--- config.mk ---
export PLATFORM = ihp-sg13g2
export DESIGN_NAME = cache_2way_wb_sync
export DESIGN_NICKNAME = d
export VERILOG_FILES = /design/src/rtl/cache_2way_wb_sync.sv
export SDC_FILE = /design/constraint.sdc
export NUM_CORES = 1
export LEC_CHECK = 0
export BUFFER_PORTS_ARGS = -buffer_cell sg13g2_buf_1
export CAP_MARGIN = 10
export CORE_MARGIN = 20
export CORE_UTILIZATION = 50
export CTS_CLUSTER_DIAMETER = 30
export DETAILED_ROUTE_END_ITERATION = 7
export GPL_ROUTABILITY_DRIVEN = 0
export MAX_ROUTING_LAYER = Metal4
export PLACE_DENSITY = 0.81
export RECOVER_POWER = 100
export SYNTH_ARGS = -nofsm -noshare
export SYNTH_HDL_FRONTEND = slang
export SYNTH_SLANG_ARGS = --single-unit
--- constraint.sdc ---
create_clock -name clk -period 1.95 [get_ports clk]
set_clock_uncertainty 0.05 [all_clocks]
set_input_delay 0.4875 -clock clk [delete_from_list [all_inputs] [get_ports clk]]
set_output_delay 0.4875 -clock clk [all_outputs]
set_load 0.05 [all_outputs]
--- src/rtl/cache_2way_wb_sync.sv ---
// Two-way set-associative write-back / write-allocate cache with per-set LRU,
// byte-enabled CPU writes and a req/ack block-wide memory port.
module cache_2way_wb_sync #(
    parameter int ADDR_W          = 10,
    parameter int NUM_SETS        = 2,
    parameter int WORDS_PER_BLOCK = 4
) (
    input  logic                            clk,
    input  logic                            rst_n,
    input  logic                            cpu_req,
    input  logic                            cpu_we,
    input  logic [ADDR_W-1:0]               cpu_addr,
    input  logic [31:0]                     cpu_wdata,
    input  logic [3:0]                      cpu_be,
    output logic [31:0]                     cpu_rdata,
    output logic                            cpu_ready,
    output logic                            hit,
    output logic                            mem_req,
    output logic                            mem_we,
    output logic [ADDR_W-1:0]               mem_addr,
    output logic [32*WORDS_PER_BLOCK-1:0]   mem_wdata,
    input  logic [32*WORDS_PER_BLOCK-1:0]   mem_rdata,
    input  logic                            mem_ack
);
    localparam int OFF_W  = 2 + $clog2(WORDS_PER_BLOCK);
    localparam int IDX_W  = $clog2(NUM_SETS);
    localparam int TAG_W  = ADDR_W - IDX_W - OFF_W;
    localparam int BLK_W  = 32 * WORDS_PER_BLOCK;
    localparam int WSEL_W = (WORDS_PER_BLOCK > 1) ? $clog2(WORDS_PER_BLOCK) : 1;

    localparam logic [2:0] IDLE   = 3'd0;
    localparam logic [2:0] LOOKUP = 3'd1;
    localparam logic [2:0] WB     = 3'd2;
    localparam logic [2:0] FILL   = 3'd3;
    localparam logic [2:0] RESP   = 3'd4;

    logic [BLK_W-1:0]    data_arr [2][NUM_SETS];
    logic [TAG_W-1:0]    tag_arr  [2][NUM_SETS];
    logic [NUM_SETS-1:0] valid_arr [2];
    logic [NUM_SETS-1:0] dirty_arr [2];
    logic [NUM_SETS-1:0] lru;

    logic [2:0]        state;
    logic              req_we;
    logic [ADDR_W-1:0] req_addr;
    logic [31:0]       req_wdata;
    logic [3:0]        req_be;
    logic              victim;

    logic [TAG_W-1:0]  req_tag;
    logic [IDX_W-1:0]  req_idx;
    logic [WSEL_W-1:0] req_word;
    logic [WSEL_W+4:0] word_lsb;
    logic [1:0]        way_hit;
    logic              hit_way;
    logic              victim_c;
    logic              acc_way;
    logic [31:0]       cur_word;
    logic [31:0]       merged;

    assign req_tag  = req_addr[ADDR_W-1 -: TAG_W];
    assign req_idx  = req_addr[OFF_W +: IDX_W];
    assign req_word = WSEL_W'((req_addr >> 2) & ADDR_W'(WORDS_PER_BLOCK - 1));
    assign word_lsb = {req_word, 5'd0};

    assign way_hit[0] = valid_arr[0][req_idx] && (tag_arr[0][req_idx] == req_tag);
    assign way_hit[1] = valid_arr[1][req_idx] && (tag_arr[1][req_idx] == req_tag);
    assign hit_way    = !way_hit[0];
    assign victim_c   = !valid_arr[0][req_idx] ? 1'b0 :
                        !valid_arr[1][req_idx] ? 1'b1 : lru[req_idx];

    // RESP replays the access on the freshly filled victim; LOOKUP uses the hitting way.
    assign acc_way  = (state == RESP) ? victim : hit_way;
    assign cur_word = data_arr[acc_way][req_idx][word_lsb +: 32];

    always_comb begin
        merged = cur_word;
        for (int k = 0; k < 4; k++) begin
            if (req_be[k]) merged[8*k +: 8] = req_wdata[8*k +: 8];
        end
    end

    always_ff @(posedge clk) begin
        if (!rst_n) begin
            state        <= IDLE;
            valid_arr[0] <= '0;
            valid_arr[1] <= '0;
            dirty_arr[0] <= '0;
            dirty_arr[1] <= '0;
            lru          <= '0;
            cpu_ready    <= 1'b0;
            hit          <= 1'b0;
            cpu_rdata    <= '0;
            mem_req      <= 1'b0;
            mem_we       <= 1'b0;
            mem_addr     <= '0;
            mem_wdata    <= '0;
            victim       <= 1'b0;
        end else begin
            cpu_ready <= 1'b0;
            hit       <= 1'b0;
            case (state)
                IDLE: begin
                    if (cpu_req) begin
                        req_we    <= cpu_we;
                        req_addr  <= cpu_addr;
                        req_wdata <= cpu_wdata;
                        req_be    <= cpu_be;
                        state     <= LOOKUP;
                    end
                end
                LOOKUP: begin
                    if (way_hit != 2'b00) begin
                        if (req_we) begin
                            data_arr[acc_way][req_idx][word_lsb +: 32] <= merged;
                            dirty_arr[acc_way][req_idx] <= 1'b1;
                        end else begin
                            cpu_rdata <= cur_word;
                        end
                        lru[req_idx] <= ~hit_way;
                        cpu_ready    <= 1'b1;
                        hit          <= 1'b1;
                        state        <= IDLE;
                    end else begin
                        victim  <= victim_c;
                        mem_req <= 1'b1;
                        if (valid_arr[victim_c][req_idx] && dirty_arr[victim_c][req_idx]) begin
                            mem_we    <= 1'b1;
                            mem_addr  <= {tag_arr[victim_c][req_idx], req_idx, {OFF_W{1'b0}}};
                            mem_wdata <= data_arr[victim_c][req_idx];
                            state     <= WB;
                        end else begin
                            mem_we   <= 1'b0;
                            mem_addr <= {req_tag, req_idx, {OFF_W{1'b0}}};
                            state    <= FILL;
                        end
                    end
                end
                WB: begin
                    if (mem_ack) begin
                        dirty_arr[victim][req_idx] <= 1'b0;
                        mem_req <= 1'b0;
                        mem_we  <= 1'b0;
                        state   <= FILL;
                    end
                end
                FILL: begin
                    // After a write-back the request is dropped for a cycle before the fill starts.
                    if (!mem_req) begin
                        mem_req  <= 1'b1;
                        mem_we   <= 1'b0;
                        mem_addr <= {req_tag, req_idx, {OFF_W{1'b0}}};
                    end else if (mem_ack) begin
                        data_arr[victim][req_idx]  <= mem_rdata;
                        tag_arr[victim][req_idx]   <= req_tag;
                        valid_arr[victim][req_idx] <= 1'b1;
                        dirty_arr[victim][req_idx] <= 1'b0;
                        lru[req_idx] <= ~victim;
                        mem_req      <= 1'b0;
                        state        <= RESP;
                    end
                end
                RESP: begin
                    if (req_we) begin
                        data_arr[acc_way][req_idx][word_lsb +: 32] <= merged;
                        dirty_arr[acc_way][req_idx] <= 1'b1;
                    end else begin
                        cpu_rdata <= cur_word;
                    end
                    cpu_ready <= 1'b1;
                    state     <= IDLE;
                end
                default: state <= IDLE;
            endcase
        end
    end
endmodule

==> results.tsv, run 1 <==
stage	metric	value	unit
cts	cts_root_buf	buf_16	
pwr	p_sw_share	22.9	%
cts	cts.clk_slew.worst_paths	0.02	ns
die	ios	353	
timing	timing.hold.ws	0.196	ns
timing	timing.final.crit_period	2.67	ns
routing	drtPass1Iterations	7	
routing	antenna_left	0	
layout	drive_gt1_share	21.3	%
logic_synthesis	netlist_instances	3963	
pwr	p_seq_share	36.2	%
grt	overflow	0	
pwr	power_frac_comb	16.4	%
critical_path	crit_arrival	2.82	ns
grt	antenna_found_initial	2	
critical_path	endpoint_kind	flop	
timing	slew_viol_final	0	
pwr	total_power	62.2	mW
pwr	power_density	550	mW/mm²
logic_synthesis	synth-main-ff-cell	dfrbpq_1	
layout	syn2layout_area_growth	42.5	%
routing	routed_via_density	7.61	
routing	drc	0	
die	core_area	0.156	mm²
logic_synthesis	synth_area_per_cell	20.0	µm²
die	die_w	438	µm
timing	timing.setup.tns	-286.90	ns
routing	routedWlPerCell	49.6	µm
logic_synthesis	syn_area	0.0793	mm²
grt	grt_max_degree	17	
timing	fin_crit_sh	137	%
run_status	status	finished with violations	
logic_synthesis	yosys-top-cells-area	dfrbpq_1 47%, mux2_1 15%, mux4_1 8.0%	
timing	worstMarginPinSlew	0.514	ns
place	dp.cells	5456	
min_path	hold_path_class	in -> reg	
critical_path	cp.required	2.10	ns
timing	drv_fanout	1	
logic_synthesis	synth.top_cell.area_share	47.0	%
cts	cts_made_buffers	253	
layout	fin_util	72.2	%
layout	fin_nets	6077	
timing	relSlewSlack	79.5	%
logic_synthesis	ys_seq_area_share	47.0	%
place	placed_area	0.0914	mm²
run_status	violations	fanout limit, setup timing	
layout	postLayoutCellArea	0.113	mm²
cts	worstSkewPairLatency	0.44	ns
grt	grt_pass1_wl	378	mm
timing	hold_violations	0	
pwr	peakVddDrop	13.0	mV
routing	num_vias	46200	
logic_synthesis	synth_top_area_cell	dfrbpq_1	
cts	postCtsHoldBufs	0	
die	initial_core_util	50.7	%
pwr	p_leak	4020	nW
die	dieArea	0.192	mm²
die	rows	104	
place	dp_slack	-0.455	ns
routing	wirelength	301	mm
die	n_tap_cell	0	
layout	final_common_cell	buf_1	
critical_path	startpoint_type	flop	
routing	drt-initial-drc-count	6896	
pwr	p_switching	14.3	mW
cts	cts.sinks	761	
grt	grt_pass1_vias	41100	
critical_path	crit_type	reg -> reg	
logic_synthesis	ys_warn_count	1	
layout	stdcell_count	6068	
run	maxCapViolCount	0	
timing	report.final.setup_viol	751	
grt	grtUsageTotal	24.5	%
timing	fin_ws	-0.715	ns
timing	rsz0062_at_grt	true	
die	die_h	438	µm
cts	cts_tree	done	
logic_synthesis	ys_ff_latch	761	
place	io_buffers	346	
layout	layout_common_cells	822 x buf_1, 761 x dfrbpq_1, 761 x tiehi	
critical_path	critPathMaxFanout	8	
cts	htree_levels	5	
place	place_hpwl	174	mm
cts	clock_path_buffers	4	
logic_synthesis	synth_cell_types	38	
pwr	p_int	47.9	mW
pwr	clkPwrFrac	47.3	%
timing	fmax	375	MHz
==> kinds of logic (layout without fill, tap and decap cells) <==
kind of cell,count (synthesis),in the layout,synth area share [%]
XOR/XNOR,12,12,0.220
other,2,767,0.0183
multiplexers,848,848,23.6
flip-flops,761,761,47.0
AO/OA/AOI/OAI,634,634,7.83
buffers and inverters,587,1927,8.93
AND/OR/NAND/NOR,1119,1119,12.4
==> cell usage after synthesis (3+ instances only) <==
cell / count
and3_1: 3
a22oi_1: 81
mux2_1: 677
xnor2_1: 8
buf_1: 145
buf_16: 5
a21oi_1: 252
a221oi_1: 37
a21oi_2: 16
xor2_1: 4
buf_2: 131
nor3_1: 65
and2_1: 49
mux2_2: 4
nor3_2: 24
nand2b_1: 186
nor2_1: 88
nor2b_1: 61
nand4_1: 21
and3_2: 5
dfrbpq_1: 761
buf_8: 82
nor4_1: 26
buf_4: 160
and4_1: 51
a21o_1: 4
nand3_1: 117
inv_1: 62
mux4_1: 167
nand2_1: 418
o21ai_1: 243
==> power groups by stage <==
stage          Clock (mW)  Sequential, mW  Combinational, mW
2_1_floorplan           0            22.3               6.20
3_3_place_gp            0            22.5               8.38
3_5_place_dp            0            22.5               8.50
4_1_cts              28.7            22.4               9.00
5_1_grt              29.9            22.5               10.3
6_report             29.4            22.5               10.2
==> layer usage <==
| layer | vias up | wire length [µm] | global-route usage (%) | part of all wire, % |
|---|---|---|---|---|
| Metal4 | 0 | 56800 | 4.69 | 19 |
| Metal3 | 6143 | 119000 | 25.7 | 40 |
| Metal5 | - | 0 | - | 0 |
| Metal1 | 18100 | - | - | - |
| Metal2 | 21900 | 124000 | 42.7 | 41 |
==> worst paths after layout <==
path         slack (ns)  cells after the start                to          from
max               -0.72                     15  data_arr[0][196]      state[0]
min                0.20                      2      req_wdata[5]  cpu_wdata[5]
max reg2reg       -0.72                     15  data_arr[0][196]      state[0]
min reg2reg        0.25                      2       mem_addr[6]   mem_addr[6]
==> state kept, by name (all words and copies together), names as in the netlist <==
signal / count
data_arr: 512
mem_wdata: 128
cpu_rdata: 32
req_wdata: 32
tag_arr: 20
req_addr: 8
mem_addr: 6
dirty_arr: 4
req_be: 4
valid_arr: 4
state: 3
lru: 2
cpu_ready: 1
hit: 1
mem_req: 1
mem_we: 1
req_we: 1
victim: 1
==> critical path, cell delays in order, from the launching register on <==
cell and delay, ns:
dfrbpq_1 0.19, buf_1 0.10, buf_2 0.15, inv_2 0.09
nor2_2 0.14, nand4_1 0.25, buf_8 0.15, inv_2 0.06
buf_8 0.11, a221oi_1 0.05, buf_4 0.14, nor3_1 0.18
a21oi_2 0.19, buf_8 0.16, buf_8 0.09, o21ai_1 0.32
==> layout make-up <==
type	count	area, µm²
Sequential cell	761	37300
Multi-Input combinational cell	2613	36100
Fill cell	5484	43500
Tie cell	765	5550
Inverter	64	356
Antenna cell	2	10.9
Clock inverter	127	875
Clock buffer	296	12800
Timing Repair Buffer	1440	20100
==> repair_timing <==
item	4_1_cts	5_1_grt
endpoints found under the hold margin	0	0
setup buffers	102	118
setup endpoints to repair	699	714
pin swaps	178	185
resized for setup	323	395
Note: power is estimated with default switching activity, not from simulation.
==> inputs of run 2 (changes only) <==
--- a/config.mk
+++ b/config.mk
@@ -5,6 +5,7 @@
 export SDC_FILE = /design/constraint.sdc
 export NUM_CORES = 1
 export LEC_CHECK = 0
+export ABC_AREA = 1
 export BUFFER_PORTS_ARGS = -buffer_cell sg13g2_buf_1
 export CAP_MARGIN = 10
 export CORE_MARGIN = 20
@@ -13,7 +14,7 @@
 export DETAILED_ROUTE_END_ITERATION = 7
 export GPL_ROUTABILITY_DRIVEN = 0
 export MAX_ROUTING_LAYER = Metal4
-export PLACE_DENSITY = 0.81
+export PLACE_DENSITY = 0.8
 export RECOVER_POWER = 100
 export SYNTH_ARGS = -nofsm -noshare
 export SYNTH_HDL_FRONTEND = slang
==> results.tsv, run 2 <==
stage	metric	value	unit	change
cts	postCtsHoldBufs	0		unchanged
logic_synthesis	ys_ff_latch	761		unchanged
cts	cts.sinks	761		unchanged
layout	fin_util	69.0	%	was 72.2%
pwr	total_power	68.9	mW	was 62.2 mW
cts	cts_tree	done		unchanged
die	rows	110		was 104
critical_path	crit_type	reg -> reg		unchanged
critical_path	critPathMaxFanout	6		was 8
die	dieArea	0.211	mm²	was 0.192 mm²
pwr	power_density	574	mW/mm²	was 550 mW/mm²
timing	relSlewSlack	81.8	%	was 79.5%
logic_synthesis	synth.most_common_cell	nand2_1		was dfrbpq_1
run_status	status	finished with violations		unchanged
layout	n_fill_cell	7141		was 5484
pwr	p_seq_share	34.3	%	was 36.2%
layout	reg_top3	data_arr x512, mem_wdata x128		unchanged
routing	wirelength	281	mm	was 301 mm
run	maxCapViolCount	0		unchanged
logic_synthesis	synth-main-ff-cell	dfrbpq_1		unchanged
pwr	p_switching	18.1	mW	was 14.3 mW
pwr	p_sw_share	26.4	%	was 22.9%
min_path	min-delay-start	cpu_addr[9]		was cpu_wdata[5]
place	dp.cells	7891		was 5456
timing	fin_crit_sh	143	%	was 137%
logic_synthesis	synth_area_per_cell	14.3	µm²	was 20.0 µm²
timing	hold_violations	0		unchanged
layout	stdcell_count	8447		was 6068
critical_path	startpoint_type	flop		unchanged
grt	grt_max_degree	17		unchanged
grt	grtUsageTotal	22.3	%	was 24.5%
critical_path	crit_arrival	3.05	ns	was 2.82 ns
logic_synthesis	syn_area	0.0878	mm²	was 0.0793 mm²
logic_synthesis	yosys-top-cells-area	dfrbpq_1 42%, nand2_1 13%, nand2_2 12%		was dfrbpq_1 47%, mux2_1 15%, mux4_1 8.0%
layout	regArea	0.0373	mm²	about the same
cts	htree_levels	5		unchanged
timing	drv_fanout	1		unchanged
layout	largest_reg_flops	512		unchanged
logic_synthesis	netlist_instances	6125		was 3963
grt	grt_pass1_vias	48900		was 41100
layout	syn2layout_area_growth	36.7	%	was 42.5%
cts	cts_root_buf	buf_16		unchanged
logic_synthesis	synth.top_cell.area_share	42.4	%	was 47.0%
pwr	clkPwrFrac	45.1	%	was 47.3%
die	n_tap_cell	0		unchanged
timing	timing.final.crit_period	2.79	ns	was 2.67 ns
timing	fmax	358	MHz	was 375 MHz
timing	fin_ws	-0.843	ns	was -0.715 ns
timing	report.final.setup_viol	692		was 751
die	initial_core_util	50.5	%	was 50.7%
die	die_w	459	µm	was 438 µm
routing	drt-initial-drc-count	5878		was 6896
timing	rsz0062_at_grt	true		unchanged
min_path	hold_path_class	in -> reg		unchanged
layout	regMostFlops	data_arr		unchanged
pwr	peakVddDrop	28.7	mV	was 13.0 mV
layout	layout_common_cells	1262 x nand2_2, 1245 x nand2_1, 1008 x buf_1		was 822 x buf_1, 761 x dfrbpq_1, 761 x tiehi
routing	num_vias	53100		was 46200
pwr	p_leak	4690	nW	was 4020 nW
logic_synthesis	ys_warn_count	1		unchanged
place	place_hpwl	201	mm	was 174 mm
cts	clock_path_buffers	4		unchanged
logic_synthesis	ys_seq_area_share	42.4	%	was 47.0%
timing	slew_viol_final	0		unchanged
grt	grt_pass1_wl	391	mm	was 378 mm
die	die_h	459	µm	was 438 µm
logic_synthesis	synth_commonest_cells	1564 x nand2_1, 943 x nand2_2, 761 x dfrbpq_1		was 761 x dfrbpq_1, 677 x mux2_1, 418 x nand2_1
routing	drc	0		unchanged
pwr	p_int	50.7	mW	was 47.9 mW
critical_path	endpoint_kind	flop		unchanged
routing	antenna_left	0		unchanged
pwr	power_frac_comb	20.6	%	was 16.4%
run_status	violations	fanout limit, setup timing		unchanged
routing	drtPass1Iterations	5		was 7
routing	routedWlPerCell	33.2	µm	was 49.6 µm
layout	final_common_cell	nand2_2		was buf_1
layout	fin_nets	8455		was 6077
cts	cts_made_buffers	271		was 253
cts	cts.clk_slew.worst_paths	0.02	ns	about the same
timing	worstMarginPinSlew	0.456	ns	was 0.514 ns
critical_path	rr_startpoint	req_addr[4]		was state[0]
routing	routed_via_density	6.29		was 7.61
die	core_area	0.174	mm²	was 0.156 mm²
cts	worstSkewPairLatency	0.43	ns	was 0.44 ns
grt	antenna_found_initial	0		was 2
logic_synthesis	synth_cell_types	32		was 38
layout	drive_gt1_share	28.4	%	was 21.3%
layout	n_antenna_cell	0		was 2
logic_synthesis	synth_top_area_cell	dfrbpq_1		unchanged
layout	multiInputGateArea	0.0400	mm²	was 0.0361 mm²
grt	overflow	0		unchanged
die	ios	353		unchanged
place	io_buffers	346		unchanged
critical_path	cp.required	2.21	ns	was 2.10 ns
critical_path	startpoint	req_addr[4]		was state[0]
==> run 2: cell types whose count changed in the layout (fill, tap and decap cells not counted), moves of 73 or more <==
cell     change
nand2_2   +1199
nand2_1    +890
mux2_1     -617
nand3_1    +472
inv_1      +427
buf_1      +186
mux4_1     -167
o21ai_1    +159
a21oi_1    +156
a21oi_2     -88
buf_16      -73
==> run 2: critical path, stage by stage (launching register included) <==
cell and delay, ns:
dfrbpq_2 0.20, buf_8 0.09, inv_8 0.03, nand2_2 0.04, nand3_1 0.11, nand2_2 0.07, nand2_2 0.06, nor2_2 0.07
nand3_1 0.18, buf_8 0.15, buf_16 0.08, buf_16 0.08, buf_16 0.08, buf_16 0.07, buf_8 0.07, nand3_1 0.04
nand3_1 0.12, nand2_2 0.09, nand2_2 0.07, nand2_2 0.05, nor2_2 0.06, nand2_2 0.08, nand4_1 0.39, nand2_2 0.19
nand2_2 0.09, nand2_2 0.04
==> run 2: area by class of cell <==
| type | instances | area share (%) |
|---|---|---|
| Tie cell | 765 | 4.62 |
| Sequential cell | 761 | 31.1 |
| Inverter | 523 | 2.60 |
| Multi-Input combinational cell | 4308 | 33.3 |
| Clock inverter | 121 | 0.721 |
| Clock buffer | 323 | 11.5 |
| Timing Repair Buffer | 1646 | 16.1 |
==> run 2: power by group through the flow <==
stage | Sequential [mW] | Combinational, mW | Clock (mW)
finish | 23.7 | 14.2 | 31.1
global route | 23.7 | 14.5 | 31.7
CTS | 23.6 | 12.7 | 30.9
detailed placement | 23.7 | 12.2 | 0
global placement | 23.7 | 12.0 | 0
floorplan | 23.8 | 6.50 | 0
==> run 2: what timing repair did <==
item,CTS,global route
gates resized for setup,217,344
endpoints found under the setup margin,687,699
setup buffers,75,90
pin swaps,80,192
==> run 2: final timing paths <==
check,endpoint,depth (start not counted),slack [ns]
worst min-delay path,req_addr[9],3,0.19
worst max register to register,data_arr[1][101],25,-0.84
worst min register to register,data_arr[0][155],2,0.24
worst max-delay path,data_arr[1][101],25,-0.84
==> run 2: kinds of logic after synthesis <==
family                 share of synthesized area (%)
multiplexers                                   0.702
buffers and inverters                           13.3
AND/OR/NAND/NOR                                 34.2
other                                         0.0165
XOR/XNOR                                      0.0661
AO/OA/AOI/OAI                                   9.27
flip-flops                                      42.4
==> run 2: metrics by stage <==
stage                     cell area [µm²]  worst slack [ns]  setup TNS (ns)  hold slack [ns]
after CTS                          118000            -0.626         -325.00           0.0884
final                              120000            -0.843         -412.51            0.190
after global routing               120000            -0.964         -520.21           0.0978
after floorplan                     93400            0.0219               0            0.216
after global placement             101000            -0.833         -384.48            0.225
after detailed placement           101000            -0.840         -373.25            0.234
==> run 2: per-layer routing <==
layer / vias to the layer above / GRT usage (%) / wire length, µm
Metal1: 23800 / - / -
Metal4: 0 / 3.08 / 38800
Metal5: - / - / 0
Metal3: 4743 / 24.9 / 119000
Metal2: 24600 / 38.3 / 123000
==> inputs of run 3 (changes only) <==
--- a/config.mk
+++ b/config.mk
@@ -15,7 +15,6 @@
 export GPL_ROUTABILITY_DRIVEN = 0
 export MAX_ROUTING_LAYER = Metal4
 export PLACE_DENSITY = 0.8
-export RECOVER_POWER = 100
 export SYNTH_ARGS = -nofsm -noshare
 export SYNTH_HDL_FRONTEND = slang
 export SYNTH_SLANG_ARGS = --single-unit
==> results.tsv, run 3 (same netlist as run 2, synthesis figures left out) <==
stage	metric	value	unit	change
grt	grtUsageTotal	22.3	%	unchanged
layout	regMostFlops	data_arr		unchanged
cts	htree_levels	5		unchanged
pwr	p_switching	18.2	mW	was 18.1 mW
routing	num_vias	53200		was 53100
critical_path	critPathMaxFanout	6		unchanged
critical_path	endpoint_kind	flop		unchanged
die	ios	353		unchanged
critical_path	crit_type	reg -> reg		unchanged
pwr	peakVddDrop	28.8	mV	was 28.7 mV
grt	antenna_found_initial	0		unchanged
run_status	violations	fanout limit, setup timing		unchanged
routing	drt-initial-drc-count	5954		was 5878
pwr	p_sw_share	26.4	%	about the same
grt	grt_pass1_wl	391	mm	unchanged
layout	syn2layout_area_growth	36.7	%	about the same
timing	hold_violations	0		unchanged
grt	grt_max_degree	17		unchanged
pwr	total_power	68.9	mW	about the same
pwr	power_frac_comb	20.6	%	about the same
timing	timing.hold.ws	0.185	ns	was 0.190 ns
critical_path	cp_slowest_cell	nand4_1		unchanged
timing	drv_fanout	1		unchanged
timing	fmax	356	MHz	was 358 MHz
cts	clock_path_buffers	4		unchanged
timing	timing.setup.tns	-403.70	ns	was -412.51 ns
routing	routedWlPerCell	33.2	µm	about the same
run	maxCapViolCount	0		unchanged
critical_path	crit_cells	25		unchanged
routing	routed_via_density	6.30		was 6.29
timing	relSlewSlack	81.8	%	about the same
place	placed_area	0.101	mm²	unchanged
layout	fin_util	69.0	%	about the same
critical_path	startpoint_type	flop		unchanged
pwr	p_leak	4690	nW	about the same
die	n_tap_cell	0		unchanged
layout	final_common_cell	nand2_2		unchanged
timing	report.final.setup_viol	689		was 692
die	die_w	459	µm	unchanged
layout	largest_reg_flops	512		unchanged
layout	layout_common_cells	1265 x nand2_2, 1242 x nand2_1, 1002 x buf_1		was 1262 x nand2_2, 1245 x nand2_1, 1008 x buf_1
critical_path	crit_arrival	3.08	ns	was 3.05 ns
die	initial_core_util	50.5	%	unchanged
layout	drive_gt1_share	28.5	%	was 28.4%
critical_path	max_stage_delay	0.39	ns	about the same
cts	worstSkewPairLatency	0.44	ns	was 0.43 ns
routing	antenna_left	0		unchanged
layout	n_antenna_cell	0		unchanged
timing	rsz0062_at_grt	true		unchanged
die	die_h	459	µm	unchanged
die	core_area	0.174	mm²	unchanged
critical_path	crit_top_cell	nand2_2		unchanged
min_path	hold_path_class	in -> reg		unchanged
die	rows	110		unchanged
min_path	whs_path_depth	3		unchanged
routing	drtPass1Iterations	6		was 5
layout	reg_top3	data_arr x512, mem_wdata x128		unchanged
timing	slew_viol_final	0		unchanged
place	io_buffers	346		unchanged
cts	cts.sinks	761		unchanged
pwr	p_int	50.7	mW	about the same
pwr	power_density	574	mW/mm²	about the same
cts	cts.clk_slew.worst_paths	0.02	ns	about the same
cts	cts_made_buffers	271		unchanged
layout	fin_nets	8455		unchanged
critical_path	cp.required	2.21	ns	about the same
die	dieArea	0.211	mm²	unchanged
routing	wirelength	281	mm	about the same
timing	timing.final.crit_period	2.81	ns	was 2.79 ns
timing	worstMarginPinSlew	0.456	ns	about the same
critical_path	ff2ff_path_depth	25		unchanged
timing	fin_crit_sh	144	%	was 143%
place	place_hpwl	201	mm	unchanged
critical_path	path_buf_inv	8		unchanged
run_status	status	finished with violations		unchanged
critical_path	path_delay_family	simple AND/OR/NAND/NOR gates		unchanged
pwr	clkPwrFrac	45.1	%	about the same
cts	cts_tree	done		unchanged
pwr	p_seq_share	34.3	%	about the same
grt	overflow	0		unchanged
cts	cts_root_buf	buf_16		unchanged
layout	postLayoutCellArea	0.120	mm²	about the same
routing	drc	0		unchanged
grt	grt_pass1_vias	48900		unchanged
timing	fin_ws	-0.861	ns	was -0.843 ns
-- run 3: worst register-to-register path: cells and delay by family, from the launching register on --
kind | cells | stage delay, ns
DFF | 1 | 0.20
and+or+nand+nor | 17 | 1.79
buffers and inverters | 8 | 0.66
-- run 3: cell type report --
class / instances / area (µm²)
sequential: 761 / 37300
timing repair buffer: 1646 / 19400
multi-input combinational: 4308 / 40100
tie: 765 / 5550
clock buffer: 323 / 13800
fill: 7131 / 53900
inverter: 523 / 3120
clock inverter: 121 / 865
-- run 3: power by group through the flow --
stage	clock network, mW	registers, mW	logic (mW)
floorplan	0	23.8	6.50
global placement	0	23.7	12.0
detailed placement	0	23.7	12.2
CTS	30.9	23.6	12.7
global route	31.7	23.7	14.5
finish	31.1	23.7	14.2
-- run 3: worst paths after layout --
| kind | from | to | slack, ns |
|---|---|---|---|
| setup / recovery | req_addr[4] | data_arr[1][101] | -0.86 |
| hold / removal | cpu_addr[9] | req_addr[9] | 0.19 |
| hold reg to reg | data_arr[0][237] | data_arr[0][237] | 0.24 |
| setup reg to reg | req_addr[4] | data_arr[1][101] | -0.86 |
-- run 3: through the flow --
stage	cells	setup WS, ns
2_1_floorplan	6888	0.0219
5_1_grt	8447	-0.964
3_3_place_gp	7888	-0.833
6_report	8447	-0.861
4_1_cts	8399	-0.626
3_5_place_dp	7891	-0.840
-- run 3: metal layers --
layer	vias to the layer above	track usage, %	routed length [µm]	part of all wire [%]
Metal5	-	-	0	0
Metal4	0	3.08	39500	14
Metal3	4834	24.9	119000	42
Metal2	24500	38.3	123000	44
Metal1	23800	-	-	-
-- run 3: repair_timing --
item | CTS | global route
pin swaps | 80 | 192
hold buffers | 0 | 0
setup buffers | 75 | 90
setup endpoints to repair | 687 | 699
resized for setup | 217 | 344
